[src/rtl/expcurve_pkg.sv]
// Shared constants, FSM state encoding and flat-bus packing helper for the expcurve
// configuration sequencer.
package expcurve_pkg;

  localparam int DW_Y  = 9;
  localparam int N_Y1  = 48;
  localparam int N_Y2  = 9;
  localparam int IDX_W = 6;

  typedef enum logic [1:0] {
    IDLE    = 2'd0,
    LOAD_Y1 = 2'd1,
    LOAD_Y2 = 2'd2,
    PEND    = 2'd3
  } state_t;

  function automatic int flat_lo(input int k, input int w);
    return k * w;
  endfunction

endpackage

[src/rtl/expcurve_tbl_bank.sv]
// Shadow/active label table: indexed writes land in the shadow copy, a commit strobe
// moves the whole shadow copy into the active copy, which drives the flat output bus.
module expcurve_tbl_bank
  import expcurve_pkg::*;
#(
  parameter int DEPTH = 9,
  parameter int WIDTH = 9,
  parameter int AW    = 6
) (
  input  logic                   clk,
  input  logic                   rst_n,
  input  logic                   wr_en,
  input  logic [AW-1:0]          wr_idx,
  input  logic [WIDTH-1:0]       wr_data,
  input  logic                   commit,
  output logic [DEPTH*WIDTH-1:0] flat
);

  logic [WIDTH-1:0] r_shadow [DEPTH];
  logic [WIDTH-1:0] r_active [DEPTH];

  always_ff @(posedge clk or negedge rst_n) begin
    if (!rst_n) begin
      r_shadow <= '{default: '0};
      r_active <= '{default: '0};
    end else begin
      // Decoded write keeps the index width independent of the table depth.
      for (int k = 0; k < DEPTH; k++) begin
        if (wr_en && (wr_idx == AW'(k))) r_shadow[k] <= wr_data;
      end
      if (commit) r_active <= r_shadow;
    end
  end

  for (genvar g = 0; g < DEPTH; g++) begin : g_flat
    assign flat[flat_lo(g, WIDTH) +: WIDTH] = r_active[g];
  end

endmodule

[src/rtl/expcurve_cfg_ctrl.sv]
// Curve configuration sequencer: streams 48 y1 + 9 y2 labels into shadow banks and commits
// them to the active banks on a frame boundary. Optional checker: EXPCURVE_MONO_CHK_EN.
module expcurve_cfg_ctrl #(
  parameter int DW_Y = expcurve_pkg::DW_Y,
  parameter int N_Y1 = expcurve_pkg::N_Y1,
  parameter int N_Y2 = expcurve_pkg::N_Y2
) (
  input  logic                 clk,
  input  logic                 rst_n,
  input  logic                 load_start,
  input  logic                 cfg_valid,
  output logic                 cfg_ready,
  input  logic [DW_Y-1:0]      cfg_data,
  input  logic                 frame_start,
  output logic [N_Y1*DW_Y-1:0] y1_flat,
  output logic [N_Y2*DW_Y-1:0] y2_flat,
  output logic                 busy,
  output logic                 pending,
  output logic                 swap_pulse,
  output logic                 err
);

  import expcurve_pkg::*;

  state_t             r_state, w_state_nxt;
  logic [IDX_W-1:0]   r_idx, w_idx_nxt;
  logic               r_swap;
  logic               w_beat, w_wr_y1, w_wr_y2, w_commit, w_chk_bad;

  assign cfg_ready  = (r_state == LOAD_Y1) || (r_state == LOAD_Y2);
  assign busy       = (r_state != IDLE);
  assign pending    = (r_state == PEND) && !w_chk_bad;
  assign swap_pulse = r_swap;

  assign w_beat   = cfg_valid && cfg_ready;
  // A beat coinciding with load_start is dropped: the restart wins.
  assign w_wr_y1  = w_beat && (r_state == LOAD_Y1) && !load_start;
  assign w_wr_y2  = w_beat && (r_state == LOAD_Y2) && !load_start;
  assign w_commit = (r_state == PEND) && frame_start && !w_chk_bad;

  always_ff @(posedge clk or negedge rst_n) begin
    if (!rst_n) begin
      r_state <= IDLE;
      r_idx   <= '0;
      r_swap  <= 1'b0;
    end else begin
      r_state <= w_state_nxt;
      r_idx   <= w_idx_nxt;
      r_swap  <= w_commit;
    end
  end

  always_comb begin
    w_state_nxt = r_state;
    w_idx_nxt   = r_idx;
    case (r_state)
      IDLE: begin
        if (load_start) begin
          w_state_nxt = LOAD_Y1;
          w_idx_nxt   = '0;
        end
      end
      LOAD_Y1: begin
        if (w_wr_y1) begin
          if (r_idx == IDX_W'(N_Y1 - 1)) begin
            w_state_nxt = LOAD_Y2;
            w_idx_nxt   = '0;
          end else begin
            w_idx_nxt = r_idx + 1'b1;
          end
        end
      end
      LOAD_Y2: begin
        if (w_wr_y2) begin
          if (r_idx == IDX_W'(N_Y2 - 1)) begin
            w_state_nxt = PEND;
            w_idx_nxt   = '0;
          end else begin
            w_idx_nxt = r_idx + 1'b1;
          end
        end
      end
      PEND: begin
        if (frame_start) w_state_nxt = IDLE;
      end
      default: w_state_nxt = IDLE;
    endcase
    // Restart from any state; in PEND the commit above still takes effect this edge.
    if (load_start) begin
      w_state_nxt = LOAD_Y1;
      w_idx_nxt   = '0;
    end
  end

`ifdef EXPCURVE_MONO_CHK_EN
  logic [DW_Y-1:0] r_prev;
  logic            r_fail, r_err;
  logic            w_beat_up, w_last_y2;

  // The first label of each table has no predecessor to compare against.
  assign w_beat_up = (w_wr_y1 || w_wr_y2) && (r_idx != '0) && (cfg_data > r_prev);
  assign w_last_y2 = w_wr_y2 && (r_idx == IDX_W'(N_Y2 - 1));

  always_ff @(posedge clk or negedge rst_n) begin
    if (!rst_n) begin
      r_prev <= '0;
      r_fail <= 1'b0;
      r_err  <= 1'b0;
    end else begin
      if (w_wr_y1 || w_wr_y2) r_prev <= cfg_data;
      if (load_start) begin
        r_fail <= 1'b0;
        r_err  <= 1'b0;
      end else begin
        if (w_beat_up) r_fail <= 1'b1;
        if (w_last_y2 && (r_fail || w_beat_up)) r_err <= 1'b1;
      end
    end
  end

  assign w_chk_bad = r_err;
  assign err       = r_err;
`else
  assign w_chk_bad = 1'b0;
  assign err       = 1'b0;
`endif

  expcurve_tbl_bank #(.DEPTH(N_Y1), .WIDTH(DW_Y), .AW(IDX_W)) u_bank_y1 (
    .clk     (clk),
    .rst_n   (rst_n),
    .wr_en   (w_wr_y1),
    .wr_idx  (r_idx),
    .wr_data (cfg_data),
    .commit  (w_commit),
    .flat    (y1_flat)
  );

  expcurve_tbl_bank #(.DEPTH(N_Y2), .WIDTH(DW_Y), .AW(IDX_W)) u_bank_y2 (
    .clk     (clk),
    .rst_n   (rst_n),
    .wr_en   (w_wr_y2),
    .wr_idx  (r_idx),
    .wr_data (cfg_data),
    .commit  (w_commit),
    .flat    (y2_flat)
  );

endmodule

[config.mk]
export PLATFORM = ihp-sg13g2
export DESIGN_NAME = expcurve_cfg_ctrl
export DESIGN_NICKNAME = d
export VERILOG_FILES = /design/src/rtl/expcurve_pkg.sv /design/src/rtl/expcurve_tbl_bank.sv /design/src/rtl/expcurve_cfg_ctrl.sv
export SDC_FILE = /design/constraint.sdc
export NUM_CORES = 2
export LEC_CHECK = 0
export BUFFER_PORTS_ARGS = -buffer_cell sg13g2_buf_2
export CORE_ASPECT_RATIO = 1.25
export CORE_MARGIN = 35
export CORE_UTILIZATION = 49
export CTS_CLUSTER_DIAMETER = 30
export DETAILED_ROUTE_END_ITERATION = 12
export HOLD_SLACK_MARGIN = 0.06
export PLACE_DENSITY = 0.72
export SETUP_SLACK_MARGIN = 0.5
export SYNTH_ARGS = -nofsm -noshare
export SYNTH_HDL_FRONTEND = slang
export SYNTH_HIERARCHICAL = 1
export SYNTH_SLANG_ARGS = --single-unit
[constraint.sdc]
create_clock -name clk -period 1.8 [get_ports clk]
set_input_delay 0.36 -clock clk [delete_from_list [all_inputs] [get_ports clk]]
set_output_delay 0.36 -clock clk [all_outputs]
set_load 0.02 [all_outputs]
==> impl_metrics.env <==
export IMPL_route_detailed_wl_per_inst_um=50.5
export IMPL_netlist_area_leader_share_pct=68.8
export IMPL_violations="fanout limit"
export IMPL_dr_pass1_iters=5
export IMPL_cts_buffers=262
export IMPL_grt_busiest_layer="Metal2"
export IMPL_crit_chain="buf_2 -> buf_8 -> inv_8 -> nor2_2 -> buf_1 -> and2_2 -> buf_16 -> buf_16 -> buf_16 -> buf_1 -> buf_4 -> buf_4 -> mux2_1"
export IMPL_max_cap_violations=0
export IMPL_holdPathStages=2
export IMPL_timing_slew_headroom_pct=86.8
export IMPL_nNetsFinal=3845
export IMPL_path_delay_family="buffers and inverters"
export IMPL_clock_latency_ns=0.47
export IMPL_path_common_cell="buf_16"
export IMPL_period_share_pct=89.2
export IMPL_p_sw_share_pct=16.0
export IMPL_post_drt_via_cell_ratio=6.71
export IMPL_startpoint_type="flop"
export IMPL_fin_area_mm2=0.107
export IMPL_netlist_instances=2392
export IMPL_fin_crit_ns=1.61
export IMPL_power_frac_comb_pct=1.8
export IMPL_via_count=26900
export IMPL_leakagePower_nw=4000
export IMPL_hp_class="primary input to flop"
export IMPL_grt_use_metal4_pct=0.0337
export IMPL_dieArea_mm2=0.210
export IMPL_tns_ns=0
export IMPL_rows=113
export IMPL_die_x_um=417
export IMPL_grt_pass1_vias=26200
export IMPL_worst_setup_path_type="flop to flop"
export IMPL_ant_nets=0
export IMPL_hold_violations=0
export IMPL_grt_setup_unrepaired="true"
export IMPL_cp_end_kind="flop"
export IMPL_status="finished with violations"
export IMPL_grt_pass1_wl_um=243000
export IMPL_antenna_found_initial=0
export IMPL_seq_area_frac_synth_pct=68.8
export IMPL_synth_avg_cell_area_um2=30.8
export IMPL_drt_total_wl_um=202000
export IMPL_cts_sinks=1035
export IMPL_synth_area_leader_cell="dfrbpq_1"
export IMPL_dpl_instance_area_mm2=0.0810
export IMPL_drtIter0Drc=1644
export IMPL_seq_power_share_pct=46.1
export IMPL_grt_ovfl_total=0
export IMPL_start_util_pct=49.8
export IMPL_area_growth_pct=44.8
export IMPL_synth_seq_cells=1035
export IMPL_dp_hpwl_um=130000
export IMPL_synth_main_ff_cell="dfrbpq_1"
export IMPL_pwr_density_cell_mw_per_mm2=648
export IMPL_pin_count=532
export IMPL_required_ns=2.13
export IMPL_p_clk_share_pct=52.0
export IMPL_grt_util_all_layers_pct=10.4
export IMPL_syn_area_mm2=0.0737
export IMPL_core_area_mm2=0.148
export IMPL_intPower_mw=58.1
export IMPL_crit_fanout=8
export IMPL_cts_clk_slew_worst_paths_ns=0.02
export IMPL_arrival_ns=1.94
export IMPL_cts_max_level=5
export IMPL_grt_max_degree=17
export IMPL_drv_fanout=1
export IMPL_metal2_usage_pct=26.1
export IMPL_p_switching_mw=11.1
export IMPL_gr_usage_metal3_pct=16.4
export IMPL_worstMarginPinSlew_ns=0.331
export IMPL_ff2ff_path_depth=13
export IMPL_cp_slowest_cell="dfrbpq_2"
export IMPL_tritoncts="done"
export IMPL_final_setup_viol_count=0
export IMPL_io_buffer_count=530
export IMPL_worstSetupPathDepth=13
export IMPL_synthTopCellsByArea="dfrbpq_1 (69%), mux2_1 (25%), buf_8 (1.5%)"
export IMPL_yosysUniqueCellTypes=30
export IMPL_cts_root_buf="buf_16"
export IMPL_syn_num_nets=2406
export IMPL_yosys_warnings=5
export IMPL_worst_path_buf_inv=10
export IMPL_tap_cells=0
export IMPL_clock_skew_ns=0.0739
export IMPL_cts_buffer_depth=4
export IMPL_whs_ns=0.205
export IMPL_drive_gt1_share_pct=39.0
export IMPL_ir_worst_vdd_uv=18100
export IMPL_globalplace_congestion=0.576
export IMPL_die_h_um=504
export IMPL_slowest_delay_ns=0.19
export IMPL_diodes=0
export IMPL_drc=0
export IMPL_max_freq_mhz=623
export IMPL_slew_viol_final=0
final cells by class:
class / count / area, µm²
flip-flops and latches: 1035 / 51100
clock buffers: 340 / 14500
fillers: 4904 / 41300
repair buffers: 1377 / 20000
tie cells: 1 / 7.26
multi-input cells: 1149 / 20300
clock inverters: 97 / 693
inverters: 5 / 41.7
kinds of logic (layout without fill, tap and decap cells):
kind of cell / after synthesis / in the layout / synth area share (%)
AOI/OAI and AO/OA: 11 / 11 / 0.145
xor gates and xnor gates: 3 / 3 / 0.0591
buffers and inverters: 207 / 1819 / 3.65
DFF: 1035 / 1035 / 68.8
muxes: 1026 / 1026 / 25.3
other: 1 / 1 / 0.00985
and+or+nand+nor: 109 / 109 / 2.07
synthesized netlist by cell type, drive strengths merged (2+ instances only):
cell type and instances:
a21o 2, a21oi 8, buf 202, dfrbpq 1035
inv 5, mux2 1026, nand2 6, nand2b 11
nand3 5, nand3b 4, nand4 6, nor2 8
nor2b 5, nor3 37, nor4 20, or2 4
xor2 3
metal layers:
metal	wire length (µm)	part of all wire (%)
Metal5	78	0.039
Metal4	4630	2.3
Metal3	80400	40
Metal2	117000	58
metrics by stage:
step / utilization, % / worst slack [ns] / cells / total power, mW
after floorplan: - / 0.467 / 2392 / 32.4
after global placement: 54.7 / -0.0545 / 3264 / 33.2
after detailed placement: 54.7 / -0.0533 / 3265 / 33.2
after CTS: 66.0 / 0.355 / 3739 / 68.5
after global routing: 72.1 / 0.238 / 4004 / 70.2
final: 72.1 / 0.195 / 4004 / 69.2
power by group through the flow:
stage          clock (mW)  combinational (mW)  sequential (mW)
6_report             36.0                1.26             31.9
5_1_grt              37.0                1.35             31.9
4_1_cts              35.5                1.17             31.9
3_5_place_dp            0                1.14             32.1
3_3_place_gp            0                1.11             32.1
2_1_floorplan           0               0.373             32.1
what timing repair did:
action	in CTS	in global routing
setup buffers	37	262
hold buffers	0	3
hold endpoints to repair	0	4
setup endpoints to repair	962	861
pin swaps	34	22
gates resized for setup	222	797
layout by cell type, fill, tap and decap left out, types with 5 or more instances in the layout:
cell type and n:
nor3_2 36, buf_4 23, dfrbpq_2 243, dfrbpq_1 792, inv_1 43, inv_4 17, inv_2 41, nor2_1 5
nand2b_2 6, buf_1 522, buf_16 380, buf_2 382, nor4_2 19, mux2_1 1026, buf_8 407, a21oi_1 8
nand3_1 5, nand2b_1 5, nand4_1 6
state kept, by name, summed over array words and instances, names as in the netlist:
name / flops
r_idx: 6
r_state: 2
swap_pulse: 1
u_bank_y1/flat: 432
u_bank_y1/r_shadow: 432
u_bank_y2/flat: 81
u_bank_y2/r_shadow: 81
final timing paths:
check / startpoint / end / slack [ns]
min reg2reg: u_bank_y2/r_shadow[53]$_DFFE_PN0P_ / u_bank_y2/flat[35]$_DFFE_PN0P_ / 0.27
max: r_state[1]$_DFFE_PN0P_ / u_bank_y1/flat[326]$_DFFE_PN0P_ / 0.19
min: cfg_data[4] / u_bank_y1/r_shadow[148]$_DFFE_PN0P_ / 0.20
max reg2reg: r_state[1]$_DFFE_PN0P_ / u_bank_y1/flat[326]$_DFFE_PN0P_ / 0.19
max in group asynchronous: rst_n / u_bank_y1/flat[67]$_DFFE_PN0P_ / 0.79
min in group asynchronous: rst_n / u_bank_y2/flat[8]$_DFFE_PN0P_ / 0.24
Note: power is estimated with default switching activity, not from simulation.
